$ cat config.mk
export PLATFORM = asap7
export DESIGN_NAME = chess_game_fsm
export DESIGN_NICKNAME = d
export VERILOG_FILES = /design/src/rtl/chess_game_fsm.sv
export SDC_FILE = /design/constraint.sdc
export NUM_CORES = 1
export LEC_CHECK = 0
export BUFFER_PORTS_ARGS = -buffer_cell BUFx2_ASAP7_75t_R
export CORE_MARGIN = 0.5
export CORE_UTILIZATION = 31
export CORNER = TC
export CTS_CLUSTER_DIAMETER = 5
export DETAILED_ROUTE_END_ITERATION = 10
export SLEW_MARGIN = 15
export SYNTH_ARGS = -nofsm -noshare
export SYNTH_HDL_FRONTEND = slang
export SYNTH_SLANG_ARGS = --single-unit
$ cat constraint.sdc
# times in ps, capacitances in fF
create_clock -name Clock -period 380 [get_ports Clock]
set_clock_uncertainty 10 [all_clocks]
set_input_delay 19 -clock Clock [delete_from_list [all_inputs] [get_ports Clock]]
set_output_delay 19 -clock Clock [all_outputs]
set_load 5 [all_outputs]
$ cat src/rtl/chess_game_fsm.sv
// Chess game sequencer: START -> CHESS -> WHITE/BLACK turns -> END, with a
// per-player countdown clock (Fischer increment), timeout and resignation.
module chess_game_fsm #(
    parameter int TICK_DIV          = 50000000,
    parameter int START_SECONDS     = 300,
    parameter int INCREMENT_SECONDS = 2,
    parameter int TIME_W            = 12
) (
    input  logic              Clock,
    input  logic              Reset,
    input  logic              Switch,
    input  logic              DrawDone,
    input  logic              MoveDone,
    input  logic              Resign,
    output logic [2:0]        State,
    output logic [TIME_W-1:0] WhiteTime,
    output logic [TIME_W-1:0] BlackTime,
    output logic [1:0]        Winner,
    output logic              Timeout,
    output logic              Tick
);

    localparam int PSC_W = (TICK_DIV > 2) ? $clog2(TICK_DIV) : 1;

    localparam logic [PSC_W-1:0]  PSC_LAST = PSC_W'(TICK_DIV - 1);
    localparam logic [TIME_W-1:0] T_INIT   = TIME_W'(START_SECONDS);
    localparam logic [TIME_W-1:0] T_MAX    = '1;
    localparam logic [TIME_W-1:0] T_ONE    = TIME_W'(1);
    localparam logic [1:0]        WIN_NONE  = 2'b00;
    localparam logic [1:0]        WIN_WHITE = 2'b01;
    localparam logic [1:0]        WIN_BLACK = 2'b10;

    typedef enum logic [2:0] {
        ST_START = 3'b000,
        ST_CHESS = 3'b001,
        ST_WHITE = 3'b010,
        ST_BLACK = 3'b011,
        ST_END   = 3'b100
    } state_e;

    state_e            state_q, state_d;
    logic [TIME_W-1:0] white_q, white_d;
    logic [TIME_W-1:0] black_q, black_d;
    logic [1:0]        winner_q, winner_d;
    logic              timeout_q, timeout_d;
    logic              tick_q, tick_d;
    logic [PSC_W-1:0]  psc_q, psc_d;

    logic              wrap;
    logic              is_white;
    logic [TIME_W-1:0] act_time;
    logic [TIME_W-1:0] act_next;

    function automatic logic [TIME_W-1:0] sat_add(input logic [TIME_W-1:0] t);
        logic [TIME_W:0] s;
        s = {1'b0, t} + (TIME_W+1)'(INCREMENT_SECONDS);
        return (s > {1'b0, T_MAX}) ? T_MAX : s[TIME_W-1:0];
    endfunction

    assign wrap     = (psc_q == PSC_LAST);
    assign is_white = (state_q == ST_WHITE);
    assign act_time = is_white ? white_q : black_q;

    always_comb begin
        state_d   = state_q;
        white_d   = white_q;
        black_d   = black_q;
        winner_d  = winner_q;
        timeout_d = timeout_q;
        tick_d    = 1'b0;
        psc_d     = psc_q;
        act_next  = act_time;

        case (state_q)
            ST_START: begin
                white_d   = T_INIT;
                black_d   = T_INIT;
                winner_d  = WIN_NONE;
                timeout_d = 1'b0;
                psc_d     = '0;
                if (Switch) state_d = ST_CHESS;
            end
            ST_CHESS: begin
                psc_d = '0;
                if (DrawDone) state_d = ST_WHITE;
            end
            ST_WHITE, ST_BLACK: begin
                // Prescaler free-runs across turn changes so both players share
                // the same second boundary.
                psc_d = wrap ? '0 : psc_q + PSC_W'(1);
                if (Resign) begin
                    state_d  = ST_END;
                    winner_d = is_white ? WIN_BLACK : WIN_WHITE;
                end else if (MoveDone) begin
                    act_next = sat_add(act_time);
                    state_d  = is_white ? ST_BLACK : ST_WHITE;
                    tick_d   = wrap;
                end else if (wrap) begin
                    tick_d   = 1'b1;
                    act_next = act_time - T_ONE;
                    if (act_time == T_ONE) begin
                        state_d   = ST_END;
                        winner_d  = is_white ? WIN_BLACK : WIN_WHITE;
                        timeout_d = 1'b1;
                    end
                end
                if (is_white) white_d = act_next;
                else          black_d = act_next;
            end
            ST_END: ;
            default: state_d = ST_START;
        endcase

        // Dropping the enable (or an illegal encoding) reinitialises everything.
        if ((state_q != ST_START && !Switch) ||
            !(state_q inside {ST_START, ST_CHESS, ST_WHITE, ST_BLACK, ST_END})) begin
            state_d   = ST_START;
            white_d   = T_INIT;
            black_d   = T_INIT;
            winner_d  = WIN_NONE;
            timeout_d = 1'b0;
            tick_d    = 1'b0;
            psc_d     = '0;
        end
    end

    always_ff @(posedge Clock) begin
        if (!Reset) begin
            state_q   <= ST_START;
            white_q   <= T_INIT;
            black_q   <= T_INIT;
            winner_q  <= WIN_NONE;
            timeout_q <= 1'b0;
            tick_q    <= 1'b0;
            psc_q     <= '0;
        end else begin
            state_q   <= state_d;
            white_q   <= white_d;
            black_q   <= black_d;
            winner_q  <= winner_d;
            timeout_q <= timeout_d;
            tick_q    <= tick_d;
            psc_q     <= psc_d;
        end
    end

    assign State     = state_q;
    assign WhiteTime = white_q;
    assign BlackTime = black_q;
    assign Winner    = winner_q;
    assign Timeout   = timeout_q;
    assign Tick      = tick_q;

endmodule

==> results of run 1 <==
[worst paths after layout]
check,startpoint,to,slack (ps)
setup / recovery,State[1],WhiteTime[4],-2
setup reg to reg,State[1],WhiteTime[4],-2
hold reg to reg,psc_q[15],psc_q[15],60
hold / removal,MoveDone,WhiteTime[5],4
[synth_stat cells, drive strengths merged]
library cell | number | area share
AND5 | 5 | 0.010
OAI21 | 12 | 0.024
OAI22 | 2 | 0.0051
AND3 | 44 | 0.067
INV | 46 | 0.035
AO211 | 1 | 0.0041
OR3 | 34 | 0.052
NOR3 | 2 | 0.0056
NOR2 | 16 | 0.024
AO22 | 3 | 0.0069
AOI21 | 13 | 0.026
AND4 | 11 | 0.020
AOI22 | 2 | 0.0051
AO21 | 31 | 0.047
DFFHQN | 57 | 0.29
BUF | 29 | 0.040
NAND3 | 1 | 0.0028
OR2 | 11 | 0.017
XNOR2 | 7 | 0.020
AND2 | 33 | 0.051
AO221 | 2 | 0.0051
AO31 | 1 | 0.0041
OR4 | 15 | 0.027
OA22 | 1 | 0.0025
AO32 | 6 | 0.012
AOI211 | 5 | 0.015
NAND2 | 28 | 0.043
OA33 | 2 | 0.0051
OR5 | 5 | 0.010
XOR2 | 7 | 0.020
AOI221 | 4 | 0.014
OA211 | 13 | 0.026
OA21 | 34 | 0.060
MAJ | 1 | 0.0023
[logic make-up (layout without fill, tap and decap cells)]
| logic type | Yosys count | after routing | share of synthesized area |
|---|---|---|---|
| AND/OR/NAND/NOR | 205 | 205 | 0.3290 |
| buffers and inverters | 75 | 179 | 0.07520 |
| XOR/XNOR | 14 | 14 | 0.03938 |
| adder cells (fa/ha/maj) | 1 | 1 | 0.002287 |
| flip-flops | 57 | 57 | 0.2896 |
| AO/OA/AOI/OAI | 132 | 132 | 0.2645 |
[tightest hold or removal path, cell delays in order]
cell,delay [ps]
BUFx2,33
OAI21x1,16
OA21x2,23
[per-stage QoR]
stage,cell area [um2],std cells
detailed placement,67.53,663
global route,71.02,688
finish,71.02,688
floorplan,57.85,484
global placement,67.53,663
CTS,69.81,680
[final cells by class]
type	instances	area, um2
fillers	920	112.0
multi-input cells	352	37.12
flip-flops and latches	57	16.64
repair buffers	117	10.13
well taps	100	2.916
clock buffers	14	2.041
inverters	46	2.027
clock inverters	2	0.1458
[timing repair]
action,4_1_cts,5_1_grt
resized for setup,0,15
pin swaps,0,17
endpoints found under the hold margin,0,0
setup buffers,1,7
cloned,0,1
setup endpoints to repair,7,12
[per-layer routing]
layer	part of all wire	vias up	track usage	wire, um
M7	0	-	0	0
M6	0	0	0	0
M5	0.022	0	0.01732	31
M4	0.085	49	0.02752	121
M3	0.52	265	0.1756	740
M2	0.37	2717	0.1784	527
M1	-	1931	-	-
[sequential cells by signal, indices dropped and copies added (netlist names)]
| signal | count |
|---|---|
| psc_q | 26 |
| WhiteTime | 12 |
| Tick | 1 |
| Winner | 2 |
| State | 3 |
| Timeout | 1 |
| BlackTime | 12 |
[power groups by stage]
stage,registers (mW),clock network [mW],logic (mW)
after CTS,0.204,0.177,0.334
after global placement,0.211,0,0.329
after global routing,0.205,0.185,0.363
final,0.204,0.176,0.350
after detailed placement,0.211,0,0.331
after floorplan,0.210,0,0.251
==> impl_metrics.toml, run 1 <==
[outcome]
status = "complete, but fails checks"
violations = "setup timing"

[floorplanning]
ioPinCount = 37
start_util = 0.3136
rows = 50
die_h_um = 14.61
core-area_um2 = 183.0
dieWidth_um = 14.61
dieArea_um2 = 213.3

[timing]
max_freq_mhz = 2616
slew-limit-headroom = 0.6534
period_needed_ps = 382.2
drv_slew = 0
rsz0062_at_grt = "true"
hold_violations = 0
hold-worst-slack_ps = 4.329
period_share = 1.006
fin_setup_tns_ps = -2.922
setup_viol = 2
setup_slack_ps = -2.200
max_slew.worst_pin.slew_ps = 110.9

[grt]
grt_use_total = 0.08271
grt_max_degree = 24
grt_pass1_vias = 4609
gr-total-overflow = 0
grt_pass1_wl_um = 2215

[setup_path]
critPathMaxFanout = 5
worst_path_most_repeated_cell = "OR5x1"
worst-setup-path-type = "flip-flop to flip-flop"
critical_path.max_stage_delay_ps = 78
cp-end-kind = "flip-flop"
crit_family = "simple AND/OR/NAND/NOR gates"
critPathLaunchType = "flip-flop"
path_cells = "BUFx6f, OR5x1, AO221x1, OR5x1, AND2x2, NAND2x1, OA211x2, AO21x1"
path_buf_inv = 1
slowest_stage = "DFFHQNx2"
r2r_cells = 8
required_ps = 421
cp.depth = 8
critPathArrivalTime_ps = 423

[yosys]
ys_ff_latch = 57
syn_avg_cell_area_um2 = 0.1186
ys_seq_area_frac = 0.2896
syn_nets = 490
syn_inst = 484
synth.cell_area_um2 = 57.39
yosysWarnings = 1
synth_cell_types = 38

[clocking]
max-clock-path-buffers = 2
hold_buffers = 0
cts-htree-levels = 3
numCtsBuffers = 9
clk_latency_ps = 63
cts.clk_slew.worst_paths_ps = 21
cts_tree = "done"
clock-sinks = 57
clockRootBuffer = "BUFx4"

[final_layout]
diodes = 0
drive_gt1_frac = 0.4337
fin_util = 0.3881
nets = 589
final_cell_mix = "BUFx3, DFFHQNx1, INVx1, AND3x1, BUFx2"
area_growth_pct = 23.75
layout_commonest_cell = "BUFx3"

[hold_path]
min_path_type = "primary input to flip-flop"
hold_depth = 3

[pwr]
internal-power_mw = 0.4464
vdd_drop_max_mv = 3.739
p_leak_nw = 76.86
clock_power_share = 0.241
seq_power_share = 0.280
switchingPower_mw = 0.2832
power_density_nw_per_um2 = 10270
power_mw = 0.7297
comb_power_share = 0.479
swShare = 0.3881

[route]
route.detailed.vias_per_inst = 7.212
wl_per_cell_um = 2.065
wl_um = 1421
drtIter0Drc = 98
drt_first_pass_iters = 4
postRouteAntennaNets = 0
num_vias = 4962
post-route-drc-count = 0

[place]
routabilityCongestion = 0.6102
pre_cts_slack_ps = -3.205
numPortBuffers = 36
dpl.hpwl_um = 1072

[job]
drv_cap = 0
Note: power is estimated with default switching activity, not from simulation.
==> run 2, diff against run 1 <==
--- a/config.mk
+++ b/config.mk
@@ -5,12 +5,12 @@
 export SDC_FILE = /design/constraint.sdc
 export NUM_CORES = 1
 export LEC_CHECK = 0
-export BUFFER_PORTS_ARGS = -buffer_cell BUFx2_ASAP7_75t_R
 export CORE_MARGIN = 0.5
 export CORE_UTILIZATION = 31
 export CORNER = TC
 export CTS_CLUSTER_DIAMETER = 5
 export DETAILED_ROUTE_END_ITERATION = 10
+export DONT_BUFFER_PORTS = 1
 export SLEW_MARGIN = 15
 export SYNTH_ARGS = -nofsm -noshare
 export SYNTH_HDL_FRONTEND = slang
==> run 2 against run 1 <==
  * Final area fell by 3.1%
  * Clock-buffer cell count is 1 higher
  * Critical endpoint is now BlackTime[3]
  * First-iteration DRC count increased by 2.0%
  * Critical path depth increased by 2
  * Combinational power is 3% higher
  * Worst hold slack better by 0.35 ps
  * Critical path type unchanged
  * The flow now finishes without violations
  * Sequential share of layout area is 0.76 points higher
  * Setup slack better by 7.0 ps
  * Final cell count shrank 3.6%
  * Via count down 1.2%
  * Sequential cell count is the same
==> impl_metrics.toml, run 2 (synthesis results as in run 1) <==
[grt]
gr-total-overflow = 0
grt_pass1_vias = 4674
grt_max_degree = 18
grt_pass1_wl_um = 2341
grt_use_total = 0.08848

[route]
num_vias = 4900
wl_um = 1507
postRouteAntennaNets = 0
route.detailed.vias_per_inst = 7.391
drt_first_pass_iters = 4
wl_per_cell_um = 2.273
post-route-drc-count = 0
drtIter0Drc = 100

[clocking]
cts-htree-levels = 3
clockRootBuffer = "BUFx4"
cts_tree = "done"
clock-sinks = 57
numCtsBuffers = 9
max-clock-path-buffers = 2
clk_latency_ps = 62
cts.clk_slew.worst_paths_ps = 20

[final_layout]
stdcell_area_um2 = 68.79
area_growth_pct = 19.87
final_cell_mix = "BUFx3, DFFHQNx1, INVx1, AND3x1"
finalNonFillerCells = 663
top_register = "psc_q"
n_fill_cell = 928
layout_commonest_cell = "BUFx3"
drive_gt1_frac = 0.4032
nets = 565
diodes = 0
largest_reg_flops = 26

[hold_path]
min_path_type = "primary input to flip-flop"

[place]
pre_cts_slack_ps = -5.193
dpl_cell_area_um2 = 65.26
routabilityCongestion = 0.6067
numPortBuffers = 0
dpl.hpwl_um = 1110
numPlacedInstances = 631

[setup_path]
critPathArrivalTime_ps = 414
required_ps = 419
critPathLaunchType = "flip-flop"
worst-setup-path-type = "flip-flop to flip-flop"
r2r_slack_ps = 5
critPathMaxFanout = 7
cp-end-kind = "flip-flop"

[timing]
rsz0062_at_grt = "true"
hold-worst-slack_ps = 4.682
setup_slack_ps = 4.842
setup_viol = 0
slew-limit-headroom = 0.6149
max_slew.worst_pin.slew_ps = 123.2
drv_slew = 0
period_needed_ps = 375.2
max_freq_mhz = 2666
hold_violations = 0
period_share = 0.9873

[outcome]
status = "finished clean"

[job]
drv_cap = 0

[floorplanning]
start_util = 0.3136
dieArea_um2 = 213.3
rows = 50
dieWidth_um = 14.61
ioPinCount = 37
die_h_um = 14.61
core-area_um2 = 183.0

[pwr]
vdd_drop_max_mv = 3.217
power_density_nw_per_um2 = 10480
p_leak_nw = 72.70
## run 2: metrics by stage
| stage | power [mW] | utilization | setup TNS (ps) |
|---|---|---|---|
| 6_report | 0.7211 | 0.3759 | 0 |
| 3_5_place_dp | 0.5477 | 0.3567 | -25.94 |
| 2_1_floorplan | 0.4612 | - | -28.36 |
| 4_1_cts | 0.7037 | 0.3699 | 0 |
| 5_1_grt | 0.7443 | 0.3759 | -19.80 |
| 3_3_place_gp | 0.5460 | 0.3567 | 0 |
## run 2: critical path, cell delays in order, from the launching register on
cell and delay [ps]:
DFFHQNx1 57, BUFx3 23, NAND2x2 11, BUFx6f 24, OR5x1 55, OA21x2 25
OR5x1 62, AO31x2 28, AO22x2 26, AO22x2 28, NAND2x1 11
## run 2: final timing paths
kind,from,end,cells past startpoint
setup / recovery,State[0],BlackTime[3],10
hold / removal,MoveDone,WhiteTime[10],3
setup reg to reg,State[0],BlackTime[3],10
hold reg to reg,psc_q[15],psc_q[15],2
## run 2: final cells by class
cell class | instances | area [um2] | share of cell area
multi-input combinational | 352 | 36.81 | 0.5352
tap | 100 | 2.916 | 0.04239
timing repair buffer | 93 | 8.515 | 0.1238
clock buffer | 15 | 1.881 | 0.02734
sequential | 57 | 16.64 | 0.2418
inverter | 46 | 2.027 | 0.02946
## run 2: repair_timing
action	in CTS	in global routing
pin swaps	0	18
hold buffers	6	0
setup buffers	1	10
hold endpoints to repair	33	0
resized for setup	1	9
setup endpoints to repair	9	13
## run 2: metal layers
| metal | routed length [um] | global-route usage | part of all wire |
|---|---|---|---|
| M2 | 547 | 0.1887 | 0.36 |
| M3 | 770 | 0.1861 | 0.51 |
| M4 | 137 | 0.02752 | 0.091 |
| M6 | 0 | 0 | 0 |
| M5 | 51 | 0.02529 | 0.034 |
| M7 | 0 | 0 | 0 |
## run 2: power by group
part | leakage (nW) | switching [mW] | internal [mW] | total, mW
clock | 2.40 | 0.0670 | 0.0895 | 0.157
sequential | 12.5 | 0.0101 | 0.195 | 0.205
combinational | 57.8 | 0.206 | 0.153 | 0.359
==> run 3, diff against run 2 <==
--- a/config.mk
+++ b/config.mk
@@ -11,6 +11,8 @@
 export CTS_CLUSTER_DIAMETER = 5
 export DETAILED_ROUTE_END_ITERATION = 10
 export DONT_BUFFER_PORTS = 1
+export GPL_ROUTABILITY_DRIVEN = 0
+export MAX_ROUTING_LAYER = M5
 export SLEW_MARGIN = 15
 export SYNTH_ARGS = -nofsm -noshare
 export SYNTH_HDL_FRONTEND = slang
==> run 3 against run 2 <==
  * Via count rose by 0.10%
  * Register-to-register slack improved by 2 ps
  * Global-route usage rose by 2.7 points
  * Critical endpoint unchanged
  * Largest cell class unchanged
==> impl_metrics.toml, run 3 (synthesis results as in run 1) <==
[outcome]
status = "finished clean"

[pwr]
clock_power_share = 0.223
swShare = 0.3987
internal-power_mw = 0.4343
power_density_nw_per_um2 = 10500
p_leak_nw = 72.56
switchingPower_mw = 0.2880
power_mw = 0.7224
vdd_drop_max_mv = 2.777
comb_power_share = 0.494
seq_power_share = 0.282

[timing]
drv_slew = 0
slew-limit-headroom = 0.6076
hold_violations = 0
setup_viol = 0
period_share = 0.9828
rsz0062_at_grt = "true"
max_slew.worst_pin.slew_ps = 125.6
max_freq_mhz = 2678
period_needed_ps = 373.5

[route]
route.detailed.vias_per_inst = 7.376
num_vias = 4905
drt_first_pass_iters = 4
post-route-drc-count = 0
wl_um = 1508
drtIter0Drc = 104
postRouteAntennaNets = 0
wl_per_cell_um = 2.268

[place]
dpl.hpwl_um = 1113
numPortBuffers = 0
numPlacedInstances = 631

[final_layout]
layout_commonest_cell = "BUFx3"
regArea_um2 = 16.62
diodes = 0
final_cell_mix = "BUFx3, DFFHQNx1, INVx1, AND3x1"
area_growth_pct = 19.89
nets = 566
largest_reg_flops = 26
finalNonFillerCells = 665
top_register = "psc_q"
n_fill_cell = 897
multi_input_area_um2 = 36.81
drive_gt1_frac = 0.4018

[clocking]
clk_latency_ps = 63
clock-sinks = 57
numCtsBuffers = 9
cts.clk_slew.worst_paths_ps = 22
cts-htree-levels = 3
clockRootBuffer = "BUFx4"
cts_tree = "done"
max-clock-path-buffers = 2

[setup_path]
critPathMaxFanout = 6
r2r_cells = 10
setup.worst_path.start = "State[0]"
critPathArrivalTime_ps = 412
reg2reg_from = "State[0]"
required_ps = 419
critPathCapture = "BlackTime[3]"
critPathLaunchType = "flip-flop"
worst_path_most_repeated_cell = "OR5x1"
slowest_stage = "OR5x1"
path_buf_inv = 2
cp-end-kind = "flip-flop"
r2r_slack_ps = 7
cp.depth = 10
critical_path.max_stage_delay_ps = 62
crit_family = "simple AND/OR/NAND/NOR gates"
worst-setup-path-type = "flip-flop to flip-flop"
reg2reg_to = "BlackTime[3]"
path_cells = "BUFx3, NAND2x2, BUFx6f, OR5x1, OA21x2, OR5x1, AO31x2, AO22x2, AO22x1, NAND2x1"

[grt]
grt_max_degree = 18
grt_pass1_vias = 4667
grt_use_total = 0.1151
gr-total-overflow = 0
grt_pass1_wl_um = 2371

[floorplanning]
rows = 50
ioPinCount = 37
dieWidth_um = 14.61
core-area_um2 = 183.0
dieArea_um2 = 213.3
start_util = 0.3136
die_h_um = 14.61

[job]
drv_cap = 0

[hold_path]
min_path_type = "primary input to flip-flop"
==> run 3: cell types whose count changed in the layout (fill, tap and decap cells not counted), sizes merged <==
cell / delta
INV: +3
BUF: -1
==> run 3: worst min-delay path by stage <==
stage | start | end | slack (ps) | cells after the start
floorplan | Reset | BlackTime[2] | 37 | 2
finish | MoveDone | WhiteTime[10] | 4 | 3
CTS | MoveDone | WhiteTime[10] | 2 | 3
global placement | MoveDone | BlackTime[5] | 32 | 2
detailed placement | MoveDone | WhiteTime[5] | 32 | 2
global route | MoveDone | WhiteTime[10] | 3 | 3
==> run 3: final cells by class <==
| class | instances | area share |
|---|---|---|
| clock inverter | 3 | 0.003179 |
| tap | 100 | 0.04238 |
| multi-input combinational | 352 | 0.5351 |
| timing repair buffer | 94 | 0.1231 |
| inverter | 46 | 0.02924 |
| sequential | 57 | 0.2416 |
| clock buffer | 13 | 0.02543 |
==> run 3: what timing repair did <==
| action | 4_1_cts | 5_1_grt |
|---|---|---|
| setup buffers | 3 | 8 |
| endpoints found under the setup margin | 12 | 14 |
| cloned | 0 | 1 |
| resized for setup | 0 | 4 |
| pin swaps | 1 | 11 |
| hold buffers | 6 | 0 |
| hold endpoints to repair | 33 | 0 |
==> run 3: worst reg2reg max path, stage by stage, from the launching register on <==
cell and delay, ps:
DFFHQNx1 58, BUFx3 23, NAND2x2 12, BUFx6f 23, OR5x1 50, OA21x2 25
OR5x1 63, AO31x2 30, AO22x2 26, AO22x1 28, NAND2x1 12
==> run 3: power groups by stage <==
stage	Combinational, mW	Clock [mW]	Sequential, mW
finish	0.357	0.161	0.204
global route	0.370	0.169	0.205
CTS	0.343	0.164	0.204
detailed placement	0.335	0	0.213
global placement	0.333	0	0.213
floorplan	0.251	0	0.210
==> run 3: per-stage QoR <==
stage	TNS (ps)	hold slack (ps)	setup WS [ps]	instance area, um2	utilization
2_1_floorplan	-28.36	36.99	-13.68	57.85	-
3_3_place_gp	0	32.44	0.4819	65.26	0.3567
3_5_place_dp	-30.94	32.01	-4.791	65.26	0.3567
4_1_cts	0	1.770	1.011	67.93	0.3712
5_1_grt	-3.816	3.283	-1.966	68.80	0.3760
6_report	0	4.093	6.535	68.80	0.3760
==> run 3: routing by layer <==
metal | vias to the layer above | track usage | routed length, um
M4 | 57 | 0.02546 | 131
M2 | 2655 | 0.1900 | 552
M5 | 0 | 0.02840 | 62
M7 | - | - | 0
M1 | 1885 | - | -
M6 | 0 | - | 0
M3 | 308 | 0.1852 | 761
